**src/rtl/decode_stage.sv**
```systemverilog
// decode_stage: registered RV32I decode with valid/ready handshakes and a two-entry skid buffer.
// Define DECODE_RV32M_EN to also decode the RV32M multiply/divide group.
module decode_stage #(
  parameter int WIDTH = 32,
  parameter int PC_WIDTH = 32,
  parameter int REG_WIDTH = 5,
  parameter int INSTR_TYPE_WIDTH = 8,
  parameter int CNT_WIDTH = 16
) (
  input  logic                        clk,
  input  logic                        reset,
  input  logic                        flush,
  input  logic                        in_valid,
  output logic                        in_ready,
  input  logic [WIDTH-1:0]            inst,
  input  logic [PC_WIDTH-1:0]         in_pc,
  output logic                        out_valid,
  input  logic                        out_ready,
  output logic [PC_WIDTH-1:0]         out_pc,
  output logic [INSTR_TYPE_WIDTH-1:0] instr_type,
  output logic [REG_WIDTH-1:0]        rd,
  output logic [REG_WIDTH-1:0]        rs1,
  output logic [REG_WIDTH-1:0]        rs2,
  output logic                        rde,
  output logic                        rs1e,
  output logic                        rs2e,
  output logic [WIDTH-1:0]            imm,
  output logic                        illegal,
  output logic [CNT_WIDTH-1:0]        decode_count
);
  typedef logic [INSTR_TYPE_WIDTH-1:0] type_t;
  // Base codes; contiguous groups are offset by a funct3-derived index.
  localparam type_t T_LUI = 0, T_AUIPC = 1, T_JAL = 2, T_JALR = 3, T_BEQ = 4, T_LB = 10, T_SB = 15;
  localparam type_t T_ADDI = 18, T_SLLI = 24, T_SRLI = 25, T_SRAI = 26, T_ADD = 27, T_SUB = 28, T_SRA = 34;
`ifdef DECODE_RV32M_EN
  localparam type_t T_MUL = 37;
`endif
  typedef enum logic [2:0] {F_R, F_I, F_S, F_B, F_U, F_J, F_X} fmt_t;
  typedef enum logic [1:0] {EMPTY, ONE, FULL} state_t;
  typedef struct packed {
    logic [PC_WIDTH-1:0]  pc;
    type_t                itype;
    logic [REG_WIDTH-1:0] rd;
    logic [REG_WIDTH-1:0] rs1;
    logic [REG_WIDTH-1:0] rs2;
    logic                 rde;
    logic                 rs1e;
    logic                 rs2e;
    logic [WIDTH-1:0]     imm;
    logic                 illegal;
  } ent_t;
  localparam ent_t RST = '{itype: '1, default: '0};
  logic [6:0] op, f7;
  logic [2:0] f3;
  type_t f3t, t;
  fmt_t fmt;
  ent_t d, a, b;
  state_t state, nxt;
  logic load_a, load_b, shift, xfer;
  logic [CNT_WIDTH-1:0] cnt;
  assign op = inst[6:0];
  assign f3 = inst[14:12];
  assign f7 = inst[31:25];
  assign f3t = type_t'(f3);
  always_comb begin
    t = '1;
    fmt = F_X;
    case (op)
      7'b0110111: begin t = T_LUI; fmt = F_U; end
      7'b0010111: begin t = T_AUIPC; fmt = F_U; end
      7'b1101111: begin t = T_JAL; fmt = F_J; end
      7'b1100111: if (f3 == 3'd0) begin t = T_JALR; fmt = F_I; end
      7'b1100011: if (f3[2:1] != 2'b01) begin t = f3[2] ? T_BEQ + f3t - 2 : T_BEQ + f3t; fmt = F_B; end
      7'b0000011: if (f3 != 3'd3 && f3[2:1] != 2'b11) begin t = f3[2] ? T_LB + f3t - 1 : T_LB + f3t; fmt = F_I; end
      7'b0100011: if (f3 < 3'd3) begin t = T_SB + f3t; fmt = F_S; end
      7'b0010011:
        if (f3 == 3'd1) begin
          if (f7 == 7'b0) begin t = T_SLLI; fmt = F_I; end
        end else if (f3 == 3'd5) begin
          if (f7 == 7'b0) begin t = T_SRLI; fmt = F_I; end
          else if (f7 == 7'b0100000) begin t = T_SRAI; fmt = F_I; end
        end else begin
          t = f3 == 3'd0 ? T_ADDI : f3[2:1] == 2'b11 ? T_ADDI + f3t - 2 : T_ADDI + f3t - 1;
          fmt = F_I;
        end
      7'b0110011:
        if (f7 == 7'b0) begin
          t = f3 == 3'd0 ? T_ADD : f3[2:1] == 2'b11 ? T_ADD + f3t + 2 : T_ADD + f3t + 1;
          fmt = F_R;
        end else if (f7 == 7'b0100000 && (f3 == 3'd0 || f3 == 3'd5)) begin
          t = f3 == 3'd0 ? T_SUB : T_SRA;
          fmt = F_R;
        end
`ifdef DECODE_RV32M_EN
        else if (f7 == 7'b0000001) begin
          t = T_MUL + f3t;
          fmt = F_R;
        end
`endif
      default: ;
    endcase
  end
  always_comb begin
    d.pc = in_pc;
    d.itype = t;
    d.rd = REG_WIDTH'(inst[11:7]);
    d.rs1 = REG_WIDTH'(inst[19:15]);
    d.rs2 = REG_WIDTH'(inst[24:20]);
    d.rde = fmt inside {F_R, F_I, F_U, F_J};
    d.rs1e = fmt inside {F_R, F_I, F_S, F_B};
    d.rs2e = fmt inside {F_R, F_S, F_B};
    d.imm = fmt == F_I ? {{(WIDTH-11){inst[31]}}, inst[30:20]} :
            fmt == F_S ? {{(WIDTH-11){inst[31]}}, inst[30:25], inst[11:7]} :
            fmt == F_B ? {{(WIDTH-12){inst[31]}}, inst[7], inst[30:25], inst[11:8], 1'b0} :
            fmt == F_U ? WIDTH'({inst[31:12], 12'b0}) :
            fmt == F_J ? {{(WIDTH-20){inst[31]}}, inst[19:12], inst[20], inst[30:21], 1'b0} : '0;
    d.illegal = fmt == F_X;
  end
  assign in_ready = state != FULL;
  assign out_valid = state != EMPTY;
  assign xfer = out_valid && out_ready;
  always_comb begin
    nxt = state;
    load_a = 1'b0;
    load_b = 1'b0;
    shift = 1'b0;
    if (flush) nxt = EMPTY;
    else case (state)
      EMPTY: if (in_valid) begin nxt = ONE; load_a = 1'b1; end
      ONE:
        if (in_valid && out_ready) load_a = 1'b1;
        else if (in_valid) begin nxt = FULL; load_b = 1'b1; end
        else if (out_ready) nxt = EMPTY;
      FULL: if (out_ready) begin nxt = ONE; shift = 1'b1; end
      default: nxt = EMPTY;
    endcase
  end
  always_ff @(posedge clk or posedge reset)
    if (reset) begin
      state <= EMPTY;
      a <= RST;
      b <= RST;
      cnt <= '0;
    end else begin
      state <= nxt;
      cnt <= cnt + CNT_WIDTH'(xfer);
      if (load_a) a <= d;
      else if (shift) a <= b;
      if (load_b) b <= d;
    end
  assign {out_pc, instr_type, rd, rs1, rs2, rde, rs1e, rs2e, imm, illegal} = a;
  assign decode_count = cnt;
endmodule

```
**config.mk**
```make
export PLATFORM = ihp-sg13g2
export DESIGN_NAME = decode_stage
export DESIGN_NICKNAME = d
export VERILOG_FILES = /design/src/rtl/decode_stage.sv
export SDC_FILE = /design/constraint.sdc
export NUM_CORES = 1
export LEC_CHECK = 0
export BUFFER_PORTS_ARGS = -buffer_cell sg13g2_buf_2
export CAP_MARGIN = 20
export CORE_ASPECT_RATIO = 0.6
export CORE_MARGIN = 24
export CORE_UTILIZATION = 35
export CTS_CLUSTER_DIAMETER = 200
export DETAILED_ROUTE_END_ITERATION = 8
export PLACE_DENSITY = 0.6
export SETUP_SLACK_MARGIN = 0.5
export SYNTH_ARGS = -nofsm -noshare
export SYNTH_HDL_FRONTEND = slang
export SYNTH_SLANG_ARGS = --single-unit
```
**constraint.sdc**
```tcl
create_clock -name clk -period 4.44 [get_ports clk]
set_clock_uncertainty 0.2 [all_clocks]
set_input_delay 0.666 -clock clk [delete_from_list [all_inputs] [get_ports clk]]
set_output_delay 0.666 -clock clk [all_outputs]
set_load 0.02 [all_outputs]
```
# Word level (Yosys, flattened, before mapping)
# Index checks and enable logic that the tools add are counted.
dict set report totals {
  reg_bits 200
  inputBits 69
  elab_cells 135
}
dict set report classes {
  addsub 12
  magnitude_cmp 1
  eq_ne 29
  mux 55
  n_reduce_logical 16
}
# operator n
set ops {}
lappend ops {{2-to-1 mux 91 bit} 2}
lappend ops {{2-to-1 mux 32 bit} 5}
lappend ops {{2-to-1 mux 8 bit} 17}
lappend ops {{one-hot mux 8 bit (9 select lines)} 1}
lappend ops {{2-to-1 mux 3 bit} 11}
lappend ops {{equality test 7 x 6 -> 1 bit, second input constant} 4}
lappend ops {{one-hot mux 3 bit (8 select lines)} 1}
lappend ops {{equality test 7 bit, second input constant} 3}
lappend ops {{adder 16 x 1 -> 16 bit} 1}
lappend ops {{equality test 7 x 5 -> 1 bit, second input constant} 2}
lappend ops {{adder 5 x 3 -> 6 bit, first input constant} 2}
lappend ops {{equality test 3 bit, second input constant} 4}
lappend ops {{2-to-1 mux 2 bit} 6}
lappend ops {{adder 4 x 3 -> 5 bit, first input constant} 2}
lappend ops {{2-to-1 mux 1 bit} 9}
lappend ops {{inequality test 3 bit, second input constant} 3}
lappend ops {{nonzero test 4 bit} 2}
lappend ops {{adder 6 x 1 -> 7 bit, second input constant} 1}
lappend ops {{adder 6 x 2 -> 7 bit, second input constant} 1}
lappend ops {{equality test 7 x 2 -> 1 bit, second input constant} 1}
lappend ops {{zero test 7 bit} 1}
lappend ops {{subtractor 6 x 1 -> 7 bit, second input constant} 1}
lappend ops {{subtractor 6 x 2 -> 7 bit, second input constant} 1}
lappend ops {{equality test 3 x 1 -> 1 bit, second input constant} 2}
lappend ops {{22 further kinds} 30}

# Depth between registers and ports, before layout
# Gate-level depths: netlist (run 1).
dict set report logic_depth {
  ltp_word 13
  ltp_mapped 12
  mapped_depth_nobuf 7
}

# Worst setup path after synthesis (run 1)
# OpenSTA, ideal clock, no wires.
dict set report synth_timing {
  path_type {input-to-reg}
  startpoint {in inst[4]}
  endpoint {reg b[13] (netlist bit)}
  setup_ps 118
  arrival_time_ps 1792
  slack_ps 2330
  cell_stages 8
  cell_sequence {buf_8 > nand2b_2 > or4_1 > a22oi_1 > nand2_2 > nor4_2 > a21o_1 > mux2_2}
}
dict set report synth_between {
  elab_chain_len 9
  elab_cells_between_ends 21
  cone_classes {eq/ne (14); mux (6); reduce/logical (1)}
}
# element line
set synth_rtl {}
lappend synth_rtl {{start: declaration} 15} ;# input logic [WIDTH-1:0] inst,
lappend synth_rtl {{equality test 7 x 5 -> 1 bit / equality test 7 x 6 -> 1 bit (equally long branches)} 68} ;# case (op)
lappend synth_rtl {{OR reduction 2 bit (no source line)} --}
lappend synth_rtl {{one-hot mux 3 bit (8 select lines) *} 68}
lappend synth_rtl {{equality test 3 bit} 116} ;# fmt == F_J ? {{(WIDTH-20){inst[31]}}, inst[19:12], inst[20], inst[30:21], 1'b0} : '0;
lappend synth_rtl {{2-to-1 mux 32 bit} 116}
lappend synth_rtl {{2-to-1 mux 32 bit} 115} ;# fmt == F_U ? WIDTH'({inst[31:12], 12'b0}) :
lappend synth_rtl {{2-to-1 mux 32 bit} 114} ;# fmt == F_B ? {{(WIDTH-12){inst[31]}}, inst[7], inst[30:25], inst[11:8], 1'b0} :
lappend synth_rtl {{2-to-1 mux 32 bit} 113} ;# fmt == F_S ? {{(WIDTH-11){inst[31]}}, inst[30:25], inst[11:7]} :
lappend synth_rtl {{2-to-1 mux 32 bit *} 112} ;# d.imm = fmt == F_I ? {{(WIDTH-11){inst[31]}}, inst[30:20]} :
lappend synth_rtl {{end signal: assignment} 142} ;# b <= RST;
lappend synth_rtl {{end signal: assignment} 149} ;# if (load_b) b <= d;
lappend synth_rtl {{end: declaration} 57} ;# ent_t d, a, b;
# Every way passes the cells marked *; elsewhere a longest branch is shown, timed or not.
# A chain may end at the register's enable or synchronous reset.

# Worst setup path after layout (run 1)
dict set report layout_timing {
  startpoint {in inst[3]}
  endpoint {reg a (netlist bit imm[24])}
}
dict set report layout_between {
  elab_chain_len 10
  elab_cells_between_ends 22
  cone_classes {eq/ne (14); mux (7); reduce/logical (1)}
}
# element line
set layout_rtl {}
lappend layout_rtl {{equality test 7 x 5 -> 1 bit / equality test 7 x 6 -> 1 bit (equally long branches)} 68}
lappend layout_rtl {{OR reduction 2 bit (no source line)} --}
lappend layout_rtl {{one-hot mux 3 bit (8 select lines) *} 68}
lappend layout_rtl {{equality test 3 bit} 116}
lappend layout_rtl {{2-to-1 mux 32 bit} 116}
lappend layout_rtl {{2-to-1 mux 32 bit} 115}
lappend layout_rtl {{2-to-1 mux 32 bit} 114}
lappend layout_rtl {{2-to-1 mux 32 bit} 113}
lappend layout_rtl {{2-to-1 mux 32 bit *} 112}
lappend layout_rtl {{2-to-1 mux 91 bit *} 147} ;# if (load_a) a <= d;
lappend layout_rtl {{end signal: assignment} 141} ;# a <= RST;
lappend layout_rtl {{end signal: assignment} 147}
lappend layout_rtl {{end signal: assignment} 148} ;# else if (shift) a <= b;
lappend layout_rtl {{end: declaration} 57}
# Marked as above.

==> results.rst, run 1 <==
.. list-table::
   :header-rows: 1

   * - Metric
     - Value
   * - Status
     - finished, violations left
   * - Violations in the final reports
     - fanout limit
   * - Final hold violation count
     - 0
   * - Setup violations, final
     - 0
   * - Sequence of cells on the critical path
     - buf_2 > nand2b_2 > buf_1 > or4_1 > a221oi_1 > nor3_2 > or2_1 > nand2_2 > buf_1 > buf_1 > a22oi_1
   * - Origin of the worst setup path
     - inst[3]
   * - Global Route Metal2 Usage
     - 15.1%
   * - Count of nets left with antenna violations after detail routing
     - 0
   * - CTS hold repair buffers
     - 0
   * - DRC marker count from the first detailed-route iteration
     - 375
   * - Detailed placement HPWL
     - 32.0 mm
   * - Commonest cells in the netlist
     - sg13g2_dfrbpq_1, sg13g2_nand2_1, sg13g2_o21ai_1
   * - Synthesis Warnings
     - 1
   * - Clock slew seen by the registers of the worst setup and hold paths
     - 0.02 ns
   * - Top achievable clock speed
     - 0.410 GHz
   * - Number of rows in the core area
     - 45
   * - Skew-Pair Late Insertion Delay
     - 0.30 ns
   * - Number of nets at the end of the flow
     - 1330
   * - Final slew viol count
     - 0
   * - Remaining DRCs
     - 0
   * - Height of the die
     - 222 um
   * - Postcts setup bufs
     - 0
   * - Kind of capture point of the worst setup path
     - flop
   * - Initial core utilization
     - 35.9%
   * - Total track usage
     - 7.02%
   * - Clock tree from TritonCTS
     - built
   * - Well-Tap Cells
     - 0
   * - Summed negative setup slack over all endpoints
     - 0 ns
   * - Most common cell in the netlist
     - sg13g2_dfrbpq_1
   * - Sinks on Clock Net
     - 198
   * - CTS buffer count
     - 49
   * - Crit. path cell count
     - 11
   * - Fraction of layout cells with a size suffix above 1
     - 19.9%
   * - GRT Max-Usage Layer
     - Metal2
   * - Post-route minimum period
     - 2.44 ns
   * - Via count of the first global-routing pass
     - 8548
   * - Layout-stage area growth over the synthesis result
     - 22.2%
   * - Main flop type after synthesis
     - sg13g2_dfrbpq_1
   * - Worst-path maximum fanout
     - 7
   * - Critical R2R Launch
     - state[1]
   * - Largest cells by area after synthesis
     - sg13g2_dfrbpq_1, sg13g2_mux2_1, sg13g2_o21ai_1, sg13g2_nand2_1, sg13g2_a21oi_1
   * - Actual transition at the worst max-transition pin
     - 0.576 ns
   * - Via density per instance
     - 6.20
   * - Critical setup path kind
     - in2reg
   * - Core Footprint
     - 0.0494 mm^2
   * - CP Data Arrival Time
     - 2.41 ns
   * - Overall die width
     - 339 um
   * - CTS root buf
     - sg13g2_buf_16
   * - Number of fill cells in the layout
     - 2926
   * - Drt total wl
     - 40.5 mm
   * - Most frequent CP cell
     - sg13g2_buf_1
   * - Number of distinct library cell variants in the gate-level netlist after synthesis
     - 38
   * - Unrepaired setup endpoints after global routing
     - no
   * - Worst stage delay on the critical path
     - 0.27 ns
   * - Wire length of the first global-routing pass
     - 61.1 mm
   * - Headroom to the max-slew limit
     - 77.0%
   * - Number of antenna violations at the first check in global routing
     - 0
   * - Cell count of the worst reg-to-reg path
     - 10
   * - Total leakage power
     - 1880 nW
   * - N_diodes
     - 0
   * - Count of port buffers added during placement
     - 177
   * - Final cycle utilization of the critical path
     - 54.9%
   * - R2R setup slack
     - 2.12 ns
   * - Cell with the largest stage delay on the worst path
     - sg13g2_a221oi_1
   * - Pins over their fanout limit
     - 1
   * - Syn_area_per_cell
     - 17.8 um^2
   * - Number of synthesized register bits
     - 198
   * - Worst path required time
     - 4.41 ns
   * - Power per unit of standard cell area
     - 264 mW/mm^2
   * - Final Util
     - 43.9%
   * - Family of cells with the greatest summed delay on the critical path
     - simple AND/OR/NAND/NOR gates
   * - Reg2Reg Capture Point
     - out_pc[17]
   * - Die area
     - 0.0753 mm^2
   * - Congestion Overflow GR
     - 0
   * - CTS Buffer Depth
     - 3
   * - Tightest hold margin
     - 0.0734 ns
   * - Kind of start point of the critical path
     - primary input
   * - Reported max-cap violation count
     - 0
   * - Pin count of the biggest net entering global routing
     - 17
   * - First-pass iteration count of the detailed router
     - 4
   * - Average wire per standard cell
     - 32.0 um
   * - Worst setup path endpoint
     - imm[24]
   * - Post_cts resized
     - 0
   * - Buf/Inv on CP
     - 4
   * - Post-synthesis cell type with the largest combined area
     - sg13g2_dfrbpq_1
   * - Placer's final routability congestion estimate
     - 0.522
   * - Via Count
     - 7837
   * - Number of instances in the synthesized netlist
     - 994
   * - Maximum vdd ir drop
     - 3090 uV
   * - Top-area cell type share of the netlist area
     - 54.7%
   * - Min-delay worst type
     - reg2reg
   * - Number of primary I/O pins
     - 178
   * - Metal3 track demand over resource
     - 13.1%
   * - Post-synth design cell area
     - 0.0177 mm^2
   * - Sequential area share after synthesis
     - 54.7%
   * - Post-Synthesis Net Count
     - 1063
   * - Global Route Metal4 Usage
     - 0.0173%
   * - CTS HTree Levels
     - 5
## worst reg2reg max path: cells and delay by family, from the launching register on
| family | cells | stage delay [ns] |
|---|---|---|
| AND/OR/NAND/NOR | 3 | 0.69 |
| buffers and inverters | 5 | 0.94 |
| AO/OA/AOI/OAI | 2 | 0.15 |
| flip-flops | 1 | 0.22 |
## cells by family (layout without fill, tap and decap cells)
| group | count (synthesis) | in the layout | share of synthesized area [%] |
|---|---|---|---|
| AO/OA/AOI/OAI | 261 | 261 | 14.3 |
| flip-flops | 198 | 198 | 54.7 |
| AND/OR/NAND/NOR | 309 | 309 | 15.0 |
| multiplexers | 84 | 84 | 8.69 |
| buffers and inverters | 124 | 395 | 5.85 |
| XOR/XNOR | 18 | 18 | 1.47 |
## stage by stage
stage               area (um^2)  total power, mW  worst slack (ns)  instances
detailed placement        19400             3.51              1.66       1210
finish                    21700             5.73              2.00       1265
floorplan                 17700             3.28              1.66        994
global placement          19400             3.50              1.68       1210
global route              21700             5.91              1.81       1265
CTS                       21700             5.76              1.98       1265
## area by class of cell
| class | count | area (um^2) | area share, % |
|---|---|---|---|
| clock buffers | 49 | 2220 | 10.3 |
| clock inverters | 6 | 32.7 | 0.151 |
| inverters | 39 | 214 | 0.988 |
| multi-input cells | 672 | 7000 | 32.3 |
| flip-flops and latches | 198 | 9700 | 44.8 |
| repair buffers | 301 | 2510 | 11.6 |
## metal layers
metal | part of all wire (%) | wire (um)
Metal2 | 48 | 19400
Metal3 | 51 | 20800
Metal4 | 0.74 | 298
Metal5 | 0 | 0
## placed cells by master (no fill, tap or decap), types with 2 or more instances in the layout
cell and n:
sg13g2_inv_1 44, sg13g2_nand2_2 2, sg13g2_a221oi_1 5, sg13g2_and3_1 2
sg13g2_nand2_1 126, sg13g2_a21o_1 11, sg13g2_mux2_1 75, sg13g2_dfrbpq_1 198
sg13g2_buf_2 178, sg13g2_buf_1 123, sg13g2_or2_1 8, sg13g2_nor2b_1 56
sg13g2_xor2_1 7, sg13g2_a21oi_1 82, sg13g2_nor3_1 18, sg13g2_o21ai_1 113
sg13g2_nor4_1 3, sg13g2_and4_1 2, sg13g2_nor4_2 2, sg13g2_nand4_1 2
sg13g2_or3_2 3, sg13g2_nand3_1 25, sg13g2_mux2_2 9, sg13g2_nand3b_1 5
sg13g2_or4_1 2, sg13g2_nand2b_2 3, sg13g2_nor3_2 2, sg13g2_a22oi_1 49
sg13g2_nor2_1 26, sg13g2_buf_16 49, sg13g2_nand2b_1 10, sg13g2_xnor2_1 11
sg13g2_and2_1 9
## state kept, by name (all words and copies together) (netlist names)
signal        cells
out_pc           32
rd                5
illegal           1
rs1               5
rs2               5
instr_type        7
rde               1
imm              32
rs1e              1
decode_count     16
b                90
rs2e              1
state             2
## where the power goes
part | internal (mW) | switching, mW
clock | 1.60 | 0.646
sequential | 2.81 | 0.103
combinational | 0.258 | 0.306
total | 4.67 | 1.06
## how the worst min path moves through the flow
stage | from | endpoint | slack, ns | depth (start not counted)
3_3_place_gp | decode_count[15] | decode_count[15] | 0.07 | 1
2_1_floorplan | b[1] | b[1] | 0.06 | 2
5_1_grt | decode_count[15] | decode_count[15] | 0.09 | 1
6_report | decode_count[15] | decode_count[15] | 0.07 | 1
3_5_place_dp | decode_count[15] | decode_count[15] | 0.07 | 1
4_1_cts | decode_count[15] | decode_count[15] | 0.08 | 1
Note: power is estimated with default switching activity, not from simulation.
==> run 2: changes to the inputs <==
==> constraint.sdc (replaced) <==
create_clock -name clk -period 2.1 [get_ports clk]
set_clock_uncertainty 0.2 [all_clocks]
set_input_delay 0.315 -clock clk [delete_from_list [all_inputs] [get_ports clk]]
set_output_delay 0.315 -clock clk [all_outputs]
set_load 0.02 [all_outputs]
==> results.rst, run 2 (synthesis gave the netlist of run 1 again) <==
.. list-table::
   :header-rows: 1

   * - Metric
     - Value
   * - CP Data Arrival Time
     - 1.60 ns (was 2.41 ns)
   * - Count of port buffers added during placement
     - 177 (unchanged)
   * - Power per unit of standard cell area
     - 519 mW/mm^2 (was 264 mW/mm^2)
   * - Count of nets left with antenna violations after detail routing
     - 0 (unchanged)
   * - Via count of the first global-routing pass
     - 8946 (was 8548)
   * - Worst path required time
     - 2.07 ns (was 4.41 ns)
   * - CTS buffer count
     - 49 (unchanged)
   * - Skew-Pair Late Insertion Delay
     - 0.30 ns (about the same)
   * - Worst-path maximum fanout
     - 8 (was 7)
   * - Total track usage
     - 7.48% (was 7.02%)
   * - Pwr Total
     - 12.2 mW (was 5.73 mW)
   * - Number of rows in the core area
     - 45 (unchanged)
   * - Final cycle utilization of the critical path
     - 77.4%
   * - Maximum vdd ir drop
     - 7090 uV (was 3090 uV)
   * - N_diodes
     - 0 (unchanged)
   * - Detailed placement HPWL
     - 33.6 mm (was 32.0 mm)
   * - Congestion Overflow GR
     - 0 (unchanged)
   * - Total leakage power
     - 1800 nW (was 1880 nW)
   * - Most flops, register
     - b (unchanged)
   * - Core Footprint
     - 0.0494 mm^2 (unchanged)
   * - First-pass iteration count of the detailed router
     - 4 (unchanged)
   * - Drt total wl
     - 43.7 mm (was 40.5 mm)
   * - Kind of start point of the critical path
     - primary input (unchanged)
   * - Number of flip-flops in the largest register
     - 90 (unchanged)
   * - Number of primary I/O pins
     - 178 (unchanged)
   * - DRC marker count from the first detailed-route iteration
     - 387 (was 375)
   * - Kind of capture point of the worst setup path
     - flop (unchanged)
   * - Layout-stage area growth over the synthesis result
     - 33.0% (was 22.2%)
   * - Die area
     - 0.0753 mm^2 (unchanged)
   * - Leading cell type in the layout, fill and taps excluded
     - sg13g2_buf_2 (was sg13g2_dfrbpq_1)
   * - CTS HTree Levels
     - 5 (unchanged)
   * - Via density per instance
     - 6.02 (was 6.20)
   * - Headroom to the max-slew limit
     - 89.3% (was 77.0%)
   * - Metal2 layer wirelength in the final routing
     - 21.0 mm (was 19.4 mm)
   * - Pin count of the biggest net entering global routing
     - 17 (unchanged)
   * - Reported max-cap violation count
     - 0 (unchanged)
   * - Post-route minimum period
     - 1.63 ns
   * - Violations in the final reports
     - fanout limit (unchanged)
   * - Final slew viol count
     - 0 (unchanged)
   * - Clock slew seen by the registers of the worst setup and hold paths
     - 0.02 ns (about the same)
   * - Initial core utilization
     - 35.9% (unchanged)
   * - Critical setup path kind
     - in2reg (unchanged)
   * - Pins over their fanout limit
     - 1 (unchanged)
   * - Overall die width
     - 339 um (unchanged)
   * - Clock tree from TritonCTS
     - built (unchanged)
   * - Post-route worst setup slack
     - 0.474 ns (was 2.00 ns)
   * - Summed negative setup slack over all endpoints
     - 0 ns (unchanged)
   * - Setup violations, final
     - 0 (unchanged)
   * - CTS root buf
     - sg13g2_buf_16 (unchanged)
   * - Remaining DRCs
     - 0 (unchanged)
   * - Number of antenna violations at the first check in global routing
     - 0 (unchanged)
   * - Area taken by flip-flops and latches
     - 0.00970 mm^2 (about the same)
   * - Top achievable clock speed
     - 0.615 GHz
   * - Height of the die
     - 222 um (unchanged)
   * - Commonest cells after routing, fill and taps aside
     - sg13g2_buf_2, sg13g2_dfrbpq_1, sg13g2_buf_1 (was sg13g2_dfrbpq_1, sg13g2_buf_2, sg13g2_nand2_1)
   * - Via Count
     - 8337 (was 7837)
   * - Number of nets at the end of the flow
     - 1449 (was 1330)
   * - Actual transition at the worst max-transition pin
     - 0.269 ns (was 0.576 ns)
   * - Placer's final routability congestion estimate
     - 0.527 (was 0.522)
   * - Unrepaired setup endpoints after global routing
     - yes (was no)
   * - Routed Metal4 length
     - 376 um (was 298 um)
   * - Sinks on Clock Net
     - 198 (unchanged)
   * - Status
     - finished, violations left (unchanged)
   * - Well-Tap Cells
     - 0 (unchanged)
   * - Worst slack, placed
     - 0.0541 ns (was 1.66 ns)
   * - Wire length of the first global-routing pass
     - 65.0 mm (was 61.1 mm)
   * - Sum of Metal3 wire segment lengths after detailed routing
     - 22.3 mm (was 20.8 mm)
   * - Number of fill cells in the layout
     - 2819 (was 2926)
   * - Area after DPL
     - 0.0200 mm^2 (was 0.0194 mm^2)
   * - CTS Buffer Depth
     - 3 (unchanged)
   * - Average wire per standard cell
     - 31.5 um (was 32.0 um)
   * - Multi-input gate area
     - 0.00709 mm^2 (was 0.00700 mm^2)
   * - Fraction of layout cells with a size suffix above 1
     - 24.7% (was 19.9%)
   * - Final cell area excluding filler cells
     - 0.0236 mm^2 (was 0.0217 mm^2)
   * - Final hold violation count
     - 0 (unchanged)
   * - Min-delay worst type
     - in2reg (was reg2reg)
-- run 2: cell types whose count changed in the layout (fill, tap and decap cells not counted), moves of 4 or more --
cell / change
sg13g2_dlygate4sd3_1: +40
sg13g2_buf_1: +11
sg13g2_buf_8: +20
sg13g2_nor2_2: +4
sg13g2_buf_4: +15
sg13g2_nor3_1: -6
sg13g2_nor3_2: +6
sg13g2_buf_2: +33
sg13g2_nor2_1: -4
-- run 2: worst paths after layout --
kind | end | startpoint | slack (ns) | cells after the start
max in group asynchronous | imm[18] | reset | 1.03 | 5
worst max register to register | decode_count[12] | state[1] | 0.55 | 9
min in group asynchronous | decode_count[5] | reset | 0.20 | 3
worst min-delay path | imm[5] | inst[25] | 0.02 | 3
worst min register to register | b[54] | b[54] | 0.08 | 2
worst max-delay path | b[13] | inst[3] | 0.47 | 12
-- run 2: cell type report --
type,count,share of cell area (%)
sequential,198,41.1
multi-input combinational,672,30.1
inverter,39,0.931
clock buffer,51,9.48
timing repair buffer,420,18.3
clock inverter,6,0.138
-- run 2: what timing repair did --
action	in CTS	in global routing
endpoints found under the setup margin	108	118
gates resized for setup	14	56
pin swaps	11	31
setup buffers	14	25
hold buffers	36	4
hold endpoints to repair	51	6
-- run 2: report_power, final --
| group | switching, mW | internal [mW] |
|---|---|---|
| registers | 0.219 | 5.95 |
| logic | 0.685 | 0.634 |
| clock network | 1.36 | 3.40 |
-- run 2: critical path: stages --
cell and delay (ns):
sg13g2_buf_8 0.06, sg13g2_nand2b_2 0.14, sg13g2_buf_8 0.11, sg13g2_buf_8 0.07, sg13g2_or3_2 0.18, sg13g2_a21oi_2 0.10, sg13g2_or2_1 0.12, sg13g2_nor4_2 0.05
sg13g2_buf_2 0.10, sg13g2_buf_8 0.09, sg13g2_a21o_1 0.13, sg13g2_mux2_2 0.14
-- run 2: metal layers --
metal   vias up  GRT usage [%]  share of wire, %
Metal1     4361              -                 -
Metal3      103           14.0                51
Metal4        7              0              0.86
Metal5        -              0             0.071
Metal2     3866           16.1                48
-- run 2: stage by stage --
stage | instances | utilization (%) | hold slack, ns
floorplan | 994 | - | 0.0625
global placement | 1249 | 40.4 | 0.0685
detailed placement | 1250 | 40.4 | 0.0757
CTS | 1357 | 46.5 | 0.00194
global route | 1386 | 47.8 | 0.0156
finish | 1386 | 47.8 | 0.0229
==> run 3: changes to the inputs <==
--- a/config.mk
+++ b/config.mk
@@ -5,6 +5,7 @@
 export SDC_FILE = /design/constraint.sdc
 export NUM_CORES = 1
 export LEC_CHECK = 0
+export ABC_AREA = 1
 export BUFFER_PORTS_ARGS = -buffer_cell sg13g2_buf_2
 export CAP_MARGIN = 20
 export CORE_ASPECT_RATIO = 0.6
@@ -12,7 +13,7 @@
 export CORE_UTILIZATION = 35
 export CTS_CLUSTER_DIAMETER = 200
 export DETAILED_ROUTE_END_ITERATION = 8
-export PLACE_DENSITY = 0.6
+export PLACE_DENSITY = 0.58
 export SETUP_SLACK_MARGIN = 0.5
 export SYNTH_ARGS = -nofsm -noshare
 export SYNTH_HDL_FRONTEND = slang
==> constraint.sdc (replaced) <==
create_clock -name clk -period 1.55 [get_ports clk]
set_clock_uncertainty 0.2 [all_clocks]
set_input_delay 0.2325 -clock clk [delete_from_list [all_inputs] [get_ports clk]]
set_output_delay 0.2325 -clock clk [all_outputs]
set_load 0.02 [all_outputs]
==> results.rst, run 3 <==
.. list-table::
   :header-rows: 1

   * - Metric
     - Value
   * - Status
     - finished, violations left (unchanged)
   * - Violations in the final reports
     - fanout limit, setup timing (was fanout limit)
   * - GRT Max-Usage Layer
     - Metal2 (unchanged)
   * - Main flop type after synthesis
     - sg13g2_dfrbpq_1 (unchanged)
   * - Most common cell in the netlist
     - sg13g2_nand2_1 (was sg13g2_dfrbpq_1)
   * - Sequential area share after synthesis
     - 56.6% (was 54.7%)
   * - Number of fill cells in the layout
     - 2226 (was 2819)
   * - Post-route minimum period
     - 1.68 ns
   * - Sum of Metal3 wire segment lengths after detailed routing
     - 22.9 mm (was 22.3 mm)
   * - Worst path required time
     - 1.52 ns (was 2.07 ns)
   * - Top-area cell type share of the netlist area
     - 56.6% (was 54.7%)
   * - Setup violations, final
     - 77 (was 0)
   * - Routed Metal4 length
     - 787 um (was 376 um)
   * - Well-Tap Cells
     - 0 (unchanged)
   * - Number of primary I/O pins
     - 178 (unchanged)
   * - Post-Synthesis Net Count
     - 1175 (was 1063)
   * - Syn_area_per_cell
     - 15.5 um^2 (was 17.8 um^2)
   * - Drt total wl
     - 48.9 mm (was 43.7 mm)
   * - Pin count of the biggest net entering global routing
     - 17 (unchanged)
   * - Number of antenna violations at the first check in global routing
     - 0 (unchanged)
   * - Headroom to the max-slew limit
     - 89.6% (was 89.3%)
   * - Worst hold path depth
     - 3 (unchanged)
   * - First-pass iteration count of the detailed router
     - 4 (unchanged)
   * - CTS Buffer Depth
     - 3 (unchanged)
   * - Power per unit of standard cell area
     - 673 mW/mm^2 (was 519 mW/mm^2)
   * - Launch point of the worst hold path
     - inst[20] (was inst[25])
   * - Metal3 track demand over resource
     - 15.0% (was 14.0%)
   * - Worst-path maximum fanout
     - 3 (was 8)
   * - Fraction of layout cells with a size suffix above 1
     - 43.7% (was 24.7%)
   * - Unrepaired setup endpoints after global routing
     - yes (unchanged)
   * - Leading cell type in the layout, fill and taps excluded
     - sg13g2_buf_1 (was sg13g2_buf_2)
   * - Via count of the first global-routing pass
     - 10200 (was 8946)
   * - Clock tree from TritonCTS
     - built (unchanged)
   * - Via density per instance
     - 5.58 (was 6.02)
   * - Via Count
     - 9644 (was 8337)
   * - Min-delay worst type
     - in2reg (unchanged)
   * - Sinks on Clock Net
     - 198 (unchanged)
   * - Core Footprint
     - 0.0475 mm^2 (was 0.0494 mm^2)
   * - Total track usage
     - 8.42% (was 7.48%)
   * - Global Route Metal4 Usage
     - 0.0117% (was 0%)
   * - Post-route worst setup slack
     - -0.128 ns (was 0.474 ns)
   * - Number of flip-flops in the largest register
     - 90 (unchanged)
   * - Metal2 layer wirelength in the final routing
     - 25.2 mm (was 21.0 mm)
   * - Skew-Pair Late Insertion Delay
     - 0.29 ns (was 0.30 ns)
   * - CTS root buf
     - sg13g2_buf_16 (unchanged)
   * - R2R setup slack
     - -0.13 ns (was 0.55 ns)
   * - Maximum vdd ir drop
     - 14200 uV (was 7090 uV)
   * - Detailed placement HPWL
     - 34.5 mm (was 33.6 mm)
   * - Actual transition at the worst max-transition pin
     - 0.261 ns (was 0.269 ns)
   * - Kind of start point of the critical path
     - flop (was primary input)
   * - Remaining DRCs
     - 0 (unchanged)
   * - Top achievable clock speed
     - 0.596 GHz
   * - N_diodes
     - 0 (unchanged)
   * - Number of nets at the end of the flow
     - 1791 (was 1449)
   * - DRC marker count from the first detailed-route iteration
     - 451 (was 387)
   * - Die area
     - 0.0732 mm^2 (was 0.0753 mm^2)
   * - Height of the die
     - 219 um (was 222 um)
   * - Placer's final routability congestion estimate
     - 0.533 (was 0.527)
   * - Total leakage power
     - 1450 nW (was 1800 nW)
   * - Critical setup path kind
     - reg2reg (was in2reg)
   * - Layout-stage area growth over the synthesis result
     - 76.5% (was 33.0%)
   * - Synthesis Warnings
     - 1 (unchanged)
   * - Critical R2R Launch
     - decode_count[0] (was state[1])
   * - CTS buffer count
     - 49 (unchanged)
   * - Clock slew seen by the registers of the worst setup and hold paths
     - 0.02 ns (about the same)
   * - Most flops, register
     - b (unchanged)
   * - Pins over their fanout limit
     - 1 (unchanged)
   * - Number of synthesized register bits
     - 198 (unchanged)
   * - Count of nets left with antenna violations after detail routing
     - 0 (unchanged)
   * - Reported max-cap violation count
     - 0 (unchanged)
   * - Number of distinct library cell variants in the gate-level netlist after synthesis
     - 29 (was 38)
   * - Number of instances in the synthesized netlist
     - 1106 (was 994)
   * - Origin of the worst setup path
     - decode_count[0] (was inst[3])
   * - Overall die width
     - 334 um (was 339 um)
   * - Post-synthesis cell type with the largest combined area
     - sg13g2_dfrbpq_1 (unchanged)
   * - Commonest cells after routing, fill and taps aside
     - sg13g2_buf_1, sg13g2_buf_8, sg13g2_nand2_1 (was sg13g2_buf_2, sg13g2_dfrbpq_1, sg13g2_buf_1)
   * - Kind of capture point of the worst setup path
     - flop (unchanged)
   * - Final cycle utilization of the critical path
     - 108%
   * - Initial core utilization
     - 36.1% (was 35.9%)
   * - Wire length of the first global-routing pass
     - 71.5 mm (was 65.0 mm)
   * - Number of rows in the core area
     - 44 (was 45)
   * - Congestion Overflow GR
     - 0 (unchanged)
   * - Commonest cells in the netlist
     - sg13g2_nand2_1, sg13g2_dfrbpq_1, sg13g2_a21oi_1 (was sg13g2_dfrbpq_1, sg13g2_nand2_1, sg13g2_o21ai_1)
   * - CP Data Arrival Time
     - 1.65 ns (was 1.60 ns)
   * - Final slew viol count
     - 0 (unchanged)
   * - Cell count of the worst reg-to-reg path
     - 11 (was 9)
   * - CTS HTree Levels
     - 5 (unchanged)
   * - Largest cells by area after synthesis
     - sg13g2_dfrbpq_1, sg13g2_nand2_1, sg13g2_a21oi_1, sg13g2_nor2_1, sg13g2_inv_1 (was sg13g2_dfrbpq_1, sg13g2_mux2_1, sg13g2_o21ai_1, sg13g2_nand2_1, sg13g2_a21oi_1)
   * - Post-synth design cell area
     - 0.0171 mm^2 (was 0.0177 mm^2)
   * - Final hold violation count
     - 0 (unchanged)
   * - Summed negative setup slack over all endpoints
     - -2.87 ns (was 0 ns)
   * - Average wire per standard cell
     - 28.3 um (was 31.5 um)
   * - Global Route Metal2 Usage
     - 19.1% (was 16.1%)
   * - Count of port buffers added during placement
     - 177 (unchanged)
   * - Final Util
     - 63.7% (was 47.8%)
-- run 3: cell count changes in the layout (fill, tap and decap cells not counted), moves of 66 or more --
cell             delta
sg13g2_buf_8      +140
sg13g2_buf_1      +113
sg13g2_buf_2       -98
sg13g2_dfrbpq_1    -98
sg13g2_dfrbpq_2    +98
sg13g2_a21oi_2     +73
sg13g2_nor2_2      +72
sg13g2_mux2_1      -66
-- run 3: timing repair --
item | CTS | global route
setup buffers | 90 | 56
gates resized for setup | 455 | 137
pin swaps | 71 | 60
endpoints found under the hold margin | 95 | 1
hold buffers | 50 | 1
setup endpoints to repair | 282 | 279
-- run 3: path summary, 6_finish.rpt --
path / to
worst min-delay path: rs2[0]
max in group asynchronous: out_pc[0]
worst max-delay path: decode_count[15]
min in group asynchronous: b[37]
worst max register to register: decode_count[15]
worst min register to register: b[0]
-- run 3: per-stage QoR --
stage	area (um^2)	setup WS [ns]	std cells	power, mW	hold WS (ns)
after floorplan	18800	-0.267	1106	10.9	0.0669
final	30300	-0.128	1728	20.4	0.0338
after detailed placement	21200	-0.351	1474	12.0	0.0837
after CTS	28900	-0.0753	1671	19.9	0.00301
after global routing	30300	-0.239	1728	21.0	0.0218
after global placement	21200	-0.289	1474	12.0	0.0825
-- run 3: layout make-up --
| cell class | instances | area, um^2 | share of cell area, % |
|---|---|---|---|
| clock buffer | 51 | 2240 | 7.39 |
| timing repair buffer | 632 | 10000 | 33.1 |
| multi-input combinational | 711 | 7190 | 23.8 |
| inverter | 130 | 894 | 2.96 |
| sequential | 198 | 9880 | 32.7 |
| clock inverter | 6 | 32.7 | 0.108 |
-- run 3: cells by family (layout without fill, tap and decap cells) --
group                     Yosys count  after routing  synth area share, %
DFF                               198            198                 56.6
xor gates and xnor gates            8              8                0.678
AOI/OAI and AO/OA                 270            270                 15.1
and+or+nand+nor                   424            424                 19.5
muxes                               9              9                0.953
buffers and inverters             197            819                 7.17
-- run 3: where the power goes --
group,internal (mW),switching [mW]
sequential,8.95,0.687
clock,4.61,1.88
combinational,2.52,1.73
total,16.1,4.29
-- run 3: layer usage --
layer   share of wire, %  vias to the layer above
Metal1                 -                     5017
Metal2                52                     4453
Metal3                47                      174
Metal4               1.6                        0
Metal5                 0                        -
-- run 3: worst max-delay path, stage by stage, from the launching register on --
cell and delay, ns:
sg13g2_dfrbpq_2 0.19, sg13g2_inv_2 0.04, sg13g2_nor3_2 0.10, sg13g2_nand4_1 0.16, sg13g2_nor3_2 0.11, sg13g2_nand3_1 0.13, sg13g2_nor3_2 0.12, sg13g2_nand3_1 0.11
sg13g2_buf_4 0.10, sg13g2_nor3_2 0.14, sg13g2_nand3_1 0.11, sg13g2_nand2_1 0.05
